--- src/rtl/chan_dump_if.sv ---
// Signal bundle between the channel dump block, the RAM read port,
// the UART transmitter and the command/config block.
interface chan_dump_if #(
  parameter int LOG2 = 9
);
  logic            dump_start;
  logic            capture_done;
  logic [LOG2-1:0] waddr_end;
  logic [7:0]      rdata;
  logic            tx_rdy;
  logic            ren;
  logic [LOG2-1:0] raddr;
  logic [7:0]      tx_data;
  logic            trmt;
  logic            dumping;
  logic            dump_done;
  logic            dump_err;

  // Dump block side.
  modport master (
    input  dump_start, capture_done, waddr_end, rdata, tx_rdy,
    output ren, raddr, tx_data, trmt, dumping, dump_done, dump_err
  );

  // RAM / UART / command side.
  modport slave (
    output dump_start, capture_done, waddr_end, rdata, tx_rdy,
    input  ren, raddr, tx_data, trmt, dumping, dump_done, dump_err
  );
endinterface

--- src/rtl/chan_dump.sv ---
// Dumps one channel's circular capture buffer oldest-first to the UART.
// Reads start at the final write address and wrap at ENTRIES; every
// byte goes through a READ/LATCH/SEND/HOLD cycle gated by tx_rdy.
module chan_dump #(
  parameter int ENTRIES = 384,
  parameter int LOG2    = 9
) (
  input  logic       clk,
  input  logic       rst,
  chan_dump_if.master bus
);

  localparam logic [LOG2:0]   ENT  = ENTRIES[LOG2:0];
  localparam logic [LOG2-1:0] LAST = LOG2'(ENTRIES - 1);

  typedef enum logic [2:0] {IDLE, READ, LATCH, SEND, HOLD, WAIT_TX} state_t;

  state_t        state;
  logic [LOG2:0] byte_cnt;

  // Dump sequencer; all outputs are registered, strobes default low each cycle.
  always_ff @(posedge clk or posedge rst) begin
    if (rst) begin
      state         <= IDLE;
      byte_cnt      <= '0;
      bus.raddr     <= '0;
      bus.tx_data   <= '0;
      bus.ren       <= 1'b0;
      bus.trmt      <= 1'b0;
      bus.dumping   <= 1'b0;
      bus.dump_done <= 1'b0;
      bus.dump_err  <= 1'b0;
    end else begin
      bus.ren       <= 1'b0;
      bus.trmt      <= 1'b0;
      bus.dump_done <= 1'b0;
      bus.dump_err  <= 1'b0;
      case (state)
        IDLE: begin
          if (bus.dump_start) begin
            if (bus.capture_done) begin
              // An out-of-range end pointer cannot be an oldest sample; start at 0.
              bus.raddr   <= ({1'b0, bus.waddr_end} >= ENT) ? '0 : bus.waddr_end;
              byte_cnt    <= '0;
              bus.ren     <= 1'b1;
              bus.dumping <= 1'b1;
              state       <= READ;
            end else begin
              bus.dump_err <= 1'b1;
            end
          end
        end
        READ:  state <= LATCH;
        LATCH: begin
          bus.tx_data <= bus.rdata;
          state       <= SEND;
        end
        SEND: begin
          if (bus.tx_rdy) begin
            bus.trmt  <= 1'b1;
            bus.raddr <= (bus.raddr == LAST) ? '0 : bus.raddr + 1'b1;
            byte_cnt  <= byte_cnt + 1'b1;
            state     <= HOLD;
          end
        end
        // tx_rdy is still the pre-strobe value here, so it is not looked at.
        HOLD: begin
          if (byte_cnt == ENT) begin
            state <= WAIT_TX;
          end else begin
            bus.ren <= 1'b1;
            state   <= READ;
          end
        end
        WAIT_TX: begin
          if (bus.tx_rdy) begin
            bus.dump_done <= 1'b1;
            bus.dumping   <= 1'b0;
            state         <= IDLE;
          end
        end
        default: state <= IDLE;
      endcase
    end
  end

endmodule

--- src/flat_wrapper.sv ---
// flat-port wrapper written by rule: the top's interface ports become plain ports
module chan_dump_flat 
#(
  parameter int ENTRIES = 384,
  parameter int LOG2    = 9
)
  (clk, rst, bus_dump_start, bus_capture_done, bus_waddr_end, bus_rdata, bus_tx_rdy, bus_ren, bus_raddr, bus_tx_data, bus_trmt, bus_dumping, bus_dump_done, bus_dump_err);
  chan_dump_if #(.LOG2(LOG2)) bus_i ();
  input  logic clk;
  input  logic rst;
  input wire logic [$bits(bus_i.dump_start)-1:0] bus_dump_start;
  input wire logic [$bits(bus_i.capture_done)-1:0] bus_capture_done;
  input wire logic [$bits(bus_i.waddr_end)-1:0] bus_waddr_end;
  input wire logic [$bits(bus_i.rdata)-1:0] bus_rdata;
  input wire logic [$bits(bus_i.tx_rdy)-1:0] bus_tx_rdy;
  output wire logic [$bits(bus_i.ren)-1:0] bus_ren;
  output wire logic [$bits(bus_i.raddr)-1:0] bus_raddr;
  output wire logic [$bits(bus_i.tx_data)-1:0] bus_tx_data;
  output wire logic [$bits(bus_i.trmt)-1:0] bus_trmt;
  output wire logic [$bits(bus_i.dumping)-1:0] bus_dumping;
  output wire logic [$bits(bus_i.dump_done)-1:0] bus_dump_done;
  output wire logic [$bits(bus_i.dump_err)-1:0] bus_dump_err;
  assign bus_i.dump_start = bus_dump_start;
  assign bus_i.capture_done = bus_capture_done;
  assign bus_i.waddr_end = bus_waddr_end;
  assign bus_i.rdata = bus_rdata;
  assign bus_i.tx_rdy = bus_tx_rdy;
  assign bus_ren = bus_i.ren;
  assign bus_raddr = bus_i.raddr;
  assign bus_tx_data = bus_i.tx_data;
  assign bus_trmt = bus_i.trmt;
  assign bus_dumping = bus_i.dumping;
  assign bus_dump_done = bus_i.dump_done;
  assign bus_dump_err = bus_i.dump_err;
  chan_dump #(.ENTRIES(ENTRIES), .LOG2(LOG2)) u_core (.clk(clk), .rst(rst), .bus(bus_i));
endmodule
--- config.mk ---
export PLATFORM = ihp-sg13g2
export DESIGN_NAME = chan_dump_flat
export DESIGN_NICKNAME = d
export VERILOG_FILES = /design/src/rtl/chan_dump_if.sv /design/src/rtl/chan_dump.sv /design/src/flat_wrapper.sv
export SDC_FILE = /design/constraint.sdc
export NUM_CORES = 1
export LEC_CHECK = 0
export ABC_AREA = 1
export BUFFER_PORTS_ARGS = -buffer_cell sg13g2_buf_2
export CORE_MARGIN = 35
export CORE_UTILIZATION = 40
export CTS_BUF_LIST = sg13g2_buf_16
export DETAILED_ROUTE_END_ITERATION = 12
export SLEW_MARGIN = 20
export SYNTH_ARGS = -nofsm -noshare
export SYNTH_HDL_FRONTEND = slang
export SYNTH_SLANG_ARGS = --single-unit
--- constraint.sdc ---
create_clock -name clk -period 1.2 [get_ports clk]
set_input_delay 0.06 -clock clk [delete_from_list [all_inputs] [get_ports clk]]
set_output_delay 0.06 -clock clk [all_outputs]
set_load 0.01 [all_outputs]
==> results of run 1 <==
-- timing repair --
item / CTS / global route
setup endpoints to repair: 0 / 10
resized for setup: 0 / 4
setup buffers: 0 / 0
-- logic make-up (layout without fill, tap and decap cells) --
group / count (synthesis) / in the layout / synth area share
flops: 35 / 35 / 0.535
xor+xnor: 1 / 1 / 0.00453
mux: 8 / 8 / 0.0453
simple gates: 91 / 91 / 0.243
compound gates: 33 / 33 / 0.0957
buf+inv: 37 / 105 / 0.0765
-- state kept, by name, summed over array words and instances (netlist names) --
name	count
u_core.state	3
u_core.bus.ren	1
u_core.bus.trmt	1
u_core.bus.tx_data	8
u_core.bus.raddr	9
u_core.bus.dumping	1
u_core.bus.dump_done	1
u_core.byte_cnt	10
u_core.bus.dump_err	1
-- power by group --
| part | total, mW | switching [mW] | internal [mW] |
|---|---|---|---|
| clock | 1.51 | 0.413 | 1.10 |
| sequential | 2.39 | 0.204 | 2.19 |
| combinational | 1.49 | 0.838 | 0.650 |
-- routing by layer --
layer	vias to the layer above	part of all wire	GRT usage
Metal2	685	0.50	0.0815
Metal5	-	0	0
Metal4	0	0.0092	0
Metal3	18	0.49	0.0653
Metal1	834	-	-
-- layout make-up --
| cell class | instances | area (µm²) |
|---|---|---|
| fill | 423 | 3340 |
| sequential | 35 | 1710 |
| multi-input combinational | 133 | 1250 |
| timing repair buffer | 60 | 519 |
| clock buffer | 9 | 408 |
| inverter | 31 | 171 |
| clock inverter | 5 | 27.2 |
-- worst max-delay path by stage --
stage,endpoint,slack [ps],start
2_1_floorplan,u_core.byte_cnt[3]$_DFFE_PP0P_,210,u_core.state[1]$_DFFE_PP0P_
3_3_place_gp,u_core.bus.raddr[3]$_DFFE_PP0P_,100,u_core.state[1]$_DFFE_PP0P_
3_5_place_dp,u_core.byte_cnt[5]$_DFFE_PP0P_,70,u_core.state[1]$_DFFE_PP0P_
4_1_cts,u_core.bus.raddr[5]$_DFFE_PP0P_,80,u_core.state[1]$_DFFE_PP0P_
5_1_grt,u_core.byte_cnt[5]$_DFFE_PP0P_,-9,u_core.state[1]$_DFFE_PP0P_
6_report,u_core.bus.raddr[4]$_DFFE_PP0P_,90,u_core.state[1]$_DFFE_PP0P_
-- metrics by stage --
step | cells | total power, mW | cell area (µm²) | setup WS [ps] | utilization
2_1_floorplan | 205 | 3.39 | 3200 | 214 | -
3_3_place_gp | 259 | 3.89 | 3640 | 101 | 0.490
3_5_place_dp | 259 | 3.90 | 3640 | 69.9 | 0.490
4_1_cts | 273 | 5.43 | 4080 | 81.9 | 0.549
5_1_grt | 273 | 5.68 | 4090 | -9.02 | 0.550
6_report | 273 | 5.39 | 4090 | 87.1 | 0.550
-- synthesized netlist by cell type --
library cell and instances:
and2_1 3, nand2_1 28, inv_2 1, nand3_1 15, dfrbpq_1 35, nor4_2 1, a22oi_1 4, nand4_1 5
a21oi_1 17, mux2_1 8, xnor2_1 1, buf_4 2, nor2b_2 1, buf_1 3, nor2_1 17, nor2_2 1
o21ai_1 12, nand2b_1 2, nand2_2 2, nor2b_1 5, nor3_1 10, nor4_1 1, inv_1 30, buf_8 1
==> metrics.csv, run 1 <==
stage,metric,value,unit
global_routing,grt_first_pass_wirelength,10100,µm
setup_path,timing.rr.end,u_core.bus.raddr[4]$_DFFE_PP0P_,
detailed_routing,wl_metal2,3350,µm
clock_network,cts.sink_count,35,
floorplanning,die_area,25400,µm²
global_routing,grt_antenna_before_repair,0,
worst_hold_path,hp-start,bus_capture_done,
setup_path,slowest_delay,210,ps
clock_network,cts_buffer_depth,2,
layout,area_growth_syn_to_layout,27.6,%
timing,tns,0,ps
power_and_ir_drop,ir_drop,0.0101,V
clock_network,cts_max_level,3,
clock_network,cts_buffers,9,
floorplanning,start_util,0.431,
floorplanning,fp.coreArea,7420,µm²
setup_path,cp-start-kind,register,
setup_path,reg2reg_from,u_core.state[1]$_DFFE_PP0P_,
setup_path,cp_num_buf_inv,3,
layout,layout_commonest_cell,buf_2,
global_routing,grt_start_max_net_pins,9,
floorplanning,nWellTaps,0,
timing,finalHoldViolCount,0,
place,gp_congestion,0.510,
layout,final_cell_mix,"buf_2 (46), inv_1 (35), dfrbpq_1 (35)",
setup_path,arrival,1140,ps
timing,finClkSkew,1.94,ps
timing,finalSetupViolCount,0,
place,place_hpwl,5410,µm
layout,fin_nets,292,
yosys,ys_ff_latch,35,
yosys,synth_fp_nets,227,
yosys,ys_top_cells_by_area,"dfrbpq_1 (54%), nand2_1 (6.3%), inv_1 (5.1%)",
layout,drive_above_1_share,0.227,
power_and_ir_drop,power.density,1320,nW/µm²
floorplanning,pin_count,44,
setup_path,crit_fanout,6,
yosys,synth_top_cell_by_area,dfrbpq_1,
detailed_routing,initialDrtViolationCount,91,
setup_path,path_delay_family,simple AND/OR/NAND/NOR gates,
timing,finalCritPeriodShare,0.927,
yosys,ys_types,24,
yosys,netlist.area_leader.share,0.535,
yosys,synthCells,205,
setup_path,r2r_slack,90,ps
detailed_routing,metal3WireLength,3300,µm
yosys,ys_seq_area_frac,0.535,
detailed_routing,drt_pass1_iterations,4,
worst_hold_path,whs_endpoint,u_core.bus.dump_err$_DFF_PP0_,
setup_path,crit_required,1230,ps
worst_hold_path,hold_class,in2reg,
detailed_routing,antenna_left,0,
setup_path,cpMostUsedCell,nor2_1,
run,max_cap_viol_count,0,
setup_path,path_cells,nand2_2 > nor2_2 > inv_2 > buf_1 > buf_1 > nor2_1 > nor2_1 > nor2_1 > nor3_1,
clock_network,postCtsHoldBufs,0,
global_routing,overflow,0,
clock_network,insertion_delay,160,ps
power_and_ir_drop,p_leak,234,nW
setup_path,path_class,reg2reg,
detailed_routing,drt_wl_total,6710,µm
setup_path,critPathSlowestCell,dfrbpq_1,
detailed_routing,wl_metal4,62,µm
detailed_routing,routed_via_density,5.63,
layout,n_antenna_cell,0,
floorplanning,chipHeight,159,µm
timing,fanout_violations,0,
setup_path,reg2regPathDepth,9,
timing,max_freq,0.899,GHz
clock_network,clockRootBuffer,buf_16,
clock_network,clkSlewWorstSetupHoldPaths,20,ps
worst_hold_path,min_delay_path_depth,2,
yosys,syn_avg_cell_area,15.6,µm²
yosys,syn-cell-area,3200,µm²
timing,rsz0062_at_grt,true,
global_routing,first_global_vias,1643,
detailed_routing,wire_per_inst,24.6,µm
clock_network,tritoncts,done,
timing,tightest_slew,455,ps
timing,relSlewSlack,0.819,
floorplanning,die_w,159,µm
detailed_routing,drc,0,
timing,fin_hold_ws,28.3,ps
setup_path,cp_num_cells,9,
floorplanning,rows,22,
yosys,yosys_warnings,1,
detailed_routing,vias,1537,
setup_path,end_kind,register,
timing,fin_crit,1110,ps
run_status,status,"complete, no violations",
place,port_buffers,43,
global_routing,track_usage,0.0363,
timing,drv_slew,0,
Note: power is estimated with default switching activity, not from simulation.
==> run 2, diff against run 1 <==
--- a/config.mk
+++ b/config.mk
@@ -11,3 +11,3 @@
 export CORE_UTILIZATION = 40
-export CTS_BUF_LIST = sg13g2_buf_16
+export CTS_BUF_LIST = sg13g2_buf_8
 export DETAILED_ROUTE_END_ITERATION = 12
--- a/constraint.sdc
+++ b/constraint.sdc
@@ -3,2 +3,2 @@
 set_output_delay 0.06 -clock clk [all_outputs]
-set_load 0.01 [all_outputs]
+set_load 0.05 [all_outputs]
==> run 2 against run 1 <==
Net effect: clock-buffer cell count did not move; utilization down 2.5 points; non-clock buffer count rose by 1; clock power shrank 41%; die area unchanged; critical path depth unchanged; via count grew 0.72%; total power down 2.5%; critical endpoint unchanged.
==> metrics.csv, run 2 (synthesis results as in run 1) <==
stage,metric,value,unit,change
place,port_buffers,43,,unchanged
place,dpl_worst_slack,69.9,ps,unchanged
timing,tightest_slew,469,ps,+14.2 ps
floorplanning,nWellTaps,0,,unchanged
clock_network,cts_buffer_depth,2,,unchanged
setup_path,cpMostUsedCell,nor2_1,,
floorplanning,rows,22,,unchanged
timing,tns,0,ps,unchanged
timing,finalSetupViolCount,0,,unchanged
power_and_ir_drop,p_leak,238,nW,+1.7%
setup_path,timing.rr.end,u_core.bus.raddr[4]$_DFFE_PP0P_,,
setup_path,path_class,reg2reg,,
layout,postLayoutCellArea,3900,µm²,-4.5%
timing,drv_slew,0,,unchanged
layout,register_area,1720,µm²,+0.11%
layout,area_growth_syn_to_layout,21.8,%,
timing,relSlewSlack,0.813,,-0.00568
clock_network,clkSlewWorstSetupHoldPaths,30,ps,about the same
layout,reg_top3,"u_core.byte_cnt (10), u_core.bus.raddr (9), u_core.bus.tx_data (8)",,
detailed_routing,wire_per_inst,24.6,µm,+0.21%
global_routing,overflow,0,,unchanged
setup_path,slowest_delay,200,ps,about the same
detailed_routing,routed_via_density,5.65,,+0.35%
place,gp_congestion,0.510,,unchanged
power_and_ir_drop,power.density,1350,nW/µm²,+2.1%
layout,multi_input_area,1250,µm²,unchanged
timing,rsz0062_at_grt,true,,
timing,fanout_violations,0,,unchanged
timing,max_freq,0.902,GHz,+0.38%
layout,fin_nets,293,,+0.34%
floorplanning,die_area,25400,µm²,unchanged
global_routing,grt_first_pass_wirelength,10200,µm,+0.85%
setup_path,crit_fanout,6,,unchanged
setup_path,reg2regPathDepth,9,,unchanged
floorplanning,start_util,0.431,,unchanged
setup_path,path_delay_family,simple AND/OR/NAND/NOR gates,,
power_and_ir_drop,ir_drop,0.0122,V,+21%
clock_network,insertion_delay,170,ps,about the same
detailed_routing,initialDrtViolationCount,81,,-11%
clock_network,cts_max_level,3,,unchanged
layout,layout_commonest_cell,buf_2,,
place,place_area,3640,µm²,unchanged
worst_hold_path,min_delay_path_depth,2,,unchanged
global_routing,track_usage,0.0365,,+0.000189
layout,final_cell_mix,"buf_2 (47), inv_1 (35), dfrbpq_1 (34)",,
timing,finalCritPeriodShare,0.924,,-0.00349
clock_network,cts.sink_count,35,,unchanged
layout,n_antenna_cell,0,,unchanged
run_status,status,"complete, no violations",,
layout,largest_register_ffs,10,,unchanged
floorplanning,pin_count,44,,unchanged
global_routing,first_global_vias,1647,,+0.24%
run,max_cap_viol_count,0,,unchanged
timing,fin_crit,1110,ps,-4.19 ps
detailed_routing,drt_pass1_iterations,4,,unchanged
detailed_routing,drt_wl_total,6750,µm,+0.58%
setup_path,cp_num_buf_inv,3,,unchanged
clock_network,cts_buffers,9,,unchanged
setup_path,end_kind,register,,
detailed_routing,vias,1548,,+0.72%
floorplanning,chipHeight,159,µm,unchanged
layout,final_core_util,0.525,,-0.0249
floorplanning,fp.coreArea,7420,µm²,unchanged
global_routing,grt_antenna_before_repair,0,,unchanged
layout,drive_above_1_share,0.234,,+0.00647
worst_hold_path,whs_endpoint,u_core.bus.dump_err$_DFF_PP0_,,
detailed_routing,antenna_left,0,,unchanged
setup_path,critPathSlowestCell,dfrbpq_2,,
place,place_hpwl,5410,µm,unchanged
layout,top_register,u_core.byte_cnt,,
setup_path,r2r_slack,90,ps,about the same
setup_path,reg2reg_from,u_core.state[1]$_DFFE_PP0P_,,
setup_path,crit_required,1240,ps,about the same
timing,finalHoldViolCount,0,,unchanged
setup_path,arrival,1150,ps,about the same
timing,setup_ws,91.3,ps,+4.19 ps
setup_path,cp-start-kind,register,,
timing,finClkSkew,2.21,ps,+0.272 ps
worst_hold_path,hold_class,in2reg,,
layout,n_fill_cell,444,,+5.0%
global_routing,grt_start_max_net_pins,9,,unchanged
setup_path,path_cells,nand2_2 > nor2_2 > inv_2 > buf_1 > buf_1 > nor2_1 > nor2_1 > nor2_1 > nor3_1,,
worst_hold_path,hp-start,bus_capture_done,,
clock_network,clockRootBuffer,buf_8,,
detailed_routing,drc,0,,unchanged
floorplanning,die_w,159,µm,unchanged
clock_network,tritoncts,done,,
## run 2: changes by cell type in the layout (fill, tap and decap cells not counted)
cell | previous run | this run
dfrbpq_1 | 35 | 34
dfrbpq_2 | 0 | 1
buf_8 | 0 | 9
buf_2 | 46 | 47
buf_16 | 9 | 0
## run 2: worst register-to-register path: cells and delay by family (launching register included)
| family | cells | stage delay [ps] |
|---|---|---|
| AND/OR/NAND/NOR | 6 | 400 |
| buffers and inverters | 3 | 380 |
| flip-flops | 1 | 200 |
## run 2: power by group
group | total, mW | internal [mW] | switching [mW]
registers | 2.40 | 2.19 | 0.205
clock network | 0.888 | 0.562 | 0.326
logic | 1.98 | 0.674 | 1.30
total | 5.26 | 3.43 | 1.83
## run 2: routing by layer
metal | up-vias | track usage | routed length (µm)
Metal2 | 697 | 0.0834 | 3380
Metal3 | 17 | 0.0645 | 3280
Metal1 | 834 | - | -
Metal4 | 0 | 0 | 88
Metal5 | - | 0 | 0
## run 2: cell type report
cell class / instances / share of cell area
Clock inverter: 5 / 0.00698
Timing Repair Buffer: 61 / 0.135
Sequential cell: 35 / 0.440
Inverter: 31 / 0.0437
Clock buffer: 9 / 0.0544
Multi-Input combinational cell: 133 / 0.320
## run 2: timing repair
item	in CTS	in global routing
gates resized for setup	0	6
hold endpoints to repair	0	0
setup buffers	0	1
hold buffers	0	0
setup endpoints to repair	0	11
## run 2: worst max-delay path by stage
stage	startpoint	end	slack (ps)	cells past startpoint
after global placement	u_core.state[1]$_DFFE_PP0P_	u_core.bus.raddr[3]$_DFFE_PP0P_	100	7
final	u_core.state[1]$_DFFE_PP0P_	u_core.bus.raddr[4]$_DFFE_PP0P_	90	9
after detailed placement	u_core.state[1]$_DFFE_PP0P_	u_core.byte_cnt[5]$_DFFE_PP0P_	70	7
after floorplan	u_core.bus.raddr[0]$_DFFE_PP0P_	u_core.bus.raddr[7]$_DFFE_PP0P_	90	6
after CTS	u_core.state[1]$_DFFE_PP0P_	u_core.bus.raddr[5]$_DFFE_PP0P_	70	8
after global routing	u_core.state[0]$_DFFE_PP0P_	u_core.bus.raddr[4]$_DFFE_PP0P_	-0.02	7
## run 2: stage by stage
step | hold slack, ps | instances | power, mW
2_1_floorplan | 119 | 205 | 3.84
3_3_place_gp | 189 | 259 | 4.36
3_5_place_dp | 191 | 259 | 4.36
4_1_cts | 4.94 | 273 | 5.27
5_1_grt | 13.9 | 274 | 5.55
6_report | 19.9 | 274 | 5.26
==> run 3, diff against run 2 <==
PLACE_DENSITY_LB_ADDON = 0.15   (was unset)
==> run 3 against run 2 <==
Net effect: clock-buffer cell count unchanged; flip-flop and latch count did not move; fmax is 1.1% lower; critical path depth fell by 2; combinational power grew 3%; sequential power about the same; die area stayed put; first-iteration DRC count is 30% lower; utilization grew 0.83 points; total power up 1.3%; critical path type unchanged.
==> metrics.csv, run 3 (synthesis results as in run 1) <==
stage,metric,value,unit,change
floorplanning,chipHeight,159,µm,unchanged
floorplanning,pin_count,44,,unchanged
detailed_routing,antenna_left,0,,unchanged
timing,rsz0062_at_grt,true,,
timing,finClkSkew,3.79,ps,+1.58 ps
floorplanning,nWellTaps,0,,unchanged
global_routing,grt_start_max_net_pins,9,,unchanged
power_and_ir_drop,internal_power,3.48,mW,+1.5%
layout,largest_register_ffs,10,,unchanged
worst_hold_path,hold_class,in2reg,,
power_and_ir_drop,ir_drop,0.0165,V,+35%
setup_path,crit_fanout,4,,-2
clock_network,cts_max_level,3,,unchanged
place,dp_cells,259,,unchanged
clock_network,insertion_delay,170,ps,about the same
detailed_routing,drt_pass1_iterations,4,,unchanged
worst_hold_path,hp-start,bus_capture_done,,
timing,finalCritPeriodShare,0.934,,+0.0104
timing,drv_slew,0,,unchanged
setup_path,cpMostUsedCell,nand2_1,,
power_and_ir_drop,p_seq_frac,0.450,,-0.005
setup_path,path_class,reg2reg,,
detailed_routing,vias,1542,,-0.39%
timing,tightest_slew,428,ps,-40.9 ps
setup_path,arrival,1170,ps,+20 ps
setup_path,startpoint,u_core.bus.raddr[1]$_DFFE_PP0P_,,
run_status,status,"complete, no violations",,
layout,layout_commonest_cell,buf_2,,
layout,n_antenna_cell,0,,unchanged
place,place_area,3670,µm²,+0.80%
clock_network,cts_buffers,9,,unchanged
clock_network,tritoncts,done,,
place,gp_congestion,0.506,,-0.94%
detailed_routing,initialDrtViolationCount,57,,-30%
place,place_hpwl,5450,µm,+0.74%
setup_path,slowest_delay,210,ps,about the same
setup_path,cp_num_buf_inv,0,,-3
layout,area_growth_syn_to_layout,23.7,%,
layout,top_register,u_core.byte_cnt,,
place,dpl_worst_slack,21.8,ps,-48.1 ps
detailed_routing,routed_via_density,5.59,,-1.1%
detailed_routing,wire_per_inst,24.5,µm,-0.49%
power_and_ir_drop,p_leak,236,nW,-0.94%
global_routing,overflow,0,,unchanged
layout,fin_cells,276,,+0.73%
run,max_cap_viol_count,0,,unchanged
clock_network,cts_buffer_depth,2,,unchanged
setup_path,path_delay_family,simple AND/OR/NAND/NOR gates,,
floorplanning,fp.coreArea,7420,µm²,unchanged
setup_path,path_cells,nand2_1 > nor3_1 > nand4_1 > nand2_1 > nand2_1 > nand2_1 > a21oi_1,,
layout,final_cell_mix,"buf_2 (45), inv_1 (35), dfrbpq_1 (34)",,
global_routing,track_usage,0.0362,,-0.000302
clock_network,cts.sink_count,35,,unchanged
power_and_ir_drop,power.density,1340,nW/µm²,-0.25%
global_routing,grt_antenna_before_repair,0,,unchanged
floorplanning,rows,22,,unchanged
setup_path,cp-start-kind,register,,
floorplanning,die_w,159,µm,unchanged
clock_network,clkSlewWorstSetupHoldPaths,30,ps,about the same
layout,drive_above_1_share,0.239,,+0.00555
timing,setup_ws,78.9,ps,-12.5 ps
setup_path,reg2reg_from,u_core.bus.raddr[1]$_DFFE_PP0P_,,
global_routing,first_global_vias,1551,,-5.8%
global_routing,grt_first_pass_wirelength,10300,µm,+0.57%
floorplanning,start_util,0.431,,unchanged
timing,max_freq,0.892,GHz,-1.1%
timing,fanout_violations,0,,unchanged
detailed_routing,drc,0,,unchanged
clock_network,clockRootBuffer,buf_8,,
setup_path,crit_required,1250,ps,about the same
layout,reg_top3,"u_core.byte_cnt (10), u_core.bus.raddr (9), u_core.bus.tx_data (8)",,
setup_path,critPathSlowestCell,dfrbpq_1,,
power_and_ir_drop,p_clk_frac,0.167,,-0.002
setup_path,end_kind,register,,
layout,postLayoutCellArea,3960,µm²,+1.6%
power_and_ir_drop,swShare,0.347,,-0.00105
detailed_routing,drt_wl_total,6770,µm,+0.24%
floorplanning,die_area,25400,µm²,unchanged
power_and_ir_drop,p_comb_frac,0.384,,+0.008
place,port_buffers,43,,unchanged
layout,fin_nets,295,,+0.68%
power_and_ir_drop,switchingPower,1.85,mW,+1.0%
timing,finalSetupViolCount,0,,unchanged
timing,finalHoldViolCount,0,,unchanged
clock_network,postCtsHoldBufs,0,,unchanged
timing,relSlewSlack,0.829,,+0.0163
timing,fin_crit,1120,ps,+12.5 ps
==> run 3: timing repair <==
item	in CTS	in global routing
endpoints found under the setup margin	0	15
setup buffers	0	3
resized for setup	0	5
==> run 3: final cells by class <==
| cell class | instances | area, µm² |
|---|---|---|
| Timing Repair Buffer | 63 | 586 |
| Multi-Input combinational cell | 133 | 1250 |
| Clock buffer | 9 | 212 |
| Clock inverter | 5 | 27.2 |
| Sequential cell | 35 | 1720 |
| Fill cell | 447 | 3460 |
| Inverter | 31 | 171 |
==> run 3: worst reg2reg max path, stage delays in order (launching register included) <==
cell and delay (ps):
dfrbpq_1 210, nand2_1 110, nor3_1 200, nand4_1 210
nand2_1 80, nand2_1 80, nand2_1 50, a21oi_1 50
==> run 3: routing by layer <==
layer / up-vias / global-route usage / routed length, µm
Metal5: - / 0 / 0
Metal4: 0 / 0 / 57
Metal3: 18 / 0.0587 / 2870
Metal2: 684 / 0.0894 / 3840
Metal1: 840 / - / -
==> run 3: through the flow <==
step           power, mW   util  setup TNS, ps  hold WS [ps]
2_1_floorplan       3.84      -              0           119
3_3_place_gp        4.38  0.494              0           193
3_5_place_dp        4.37  0.494              0           197
4_1_cts             5.28  0.527              0          10.2
5_1_grt             5.61  0.534          -20.0          10.4
6_report            5.33  0.534              0          18.6
==> run 3: final timing paths <==
| kind | end | slack (ps) | depth (start not counted) |
|---|---|---|---|
| worst max-delay path | u_core.bus.raddr[7]$_DFFE_PP0P_ | 80 | 7 |
| worst min-delay path | u_core.bus.dump_err$_DFF_PP0_ | 20 | 2 |
| worst max register to register | u_core.bus.raddr[7]$_DFFE_PP0P_ | 80 | 7 |
| worst min register to register | u_core.byte_cnt[4]$_DFFE_PP0P_ | 290 | 2 |
| max in group asynchronous | u_core.bus.tx_data[2]$_DFFE_PP0P_ | 610 | 4 |
| min in group asynchronous | u_core.bus.tx_data[0]$_DFFE_PP0P_ | 260 | 2 |
==> run 3: power by group through the flow <==
stage	registers, mW	clock network (mW)	logic (mW)
after floorplan	2.88	0	0.961
after global placement	2.40	0	1.98
after detailed placement	2.41	0	1.96
after CTS	2.39	0.907	1.99
after global routing	2.43	0.953	2.23
final	2.40	0.890	2.04
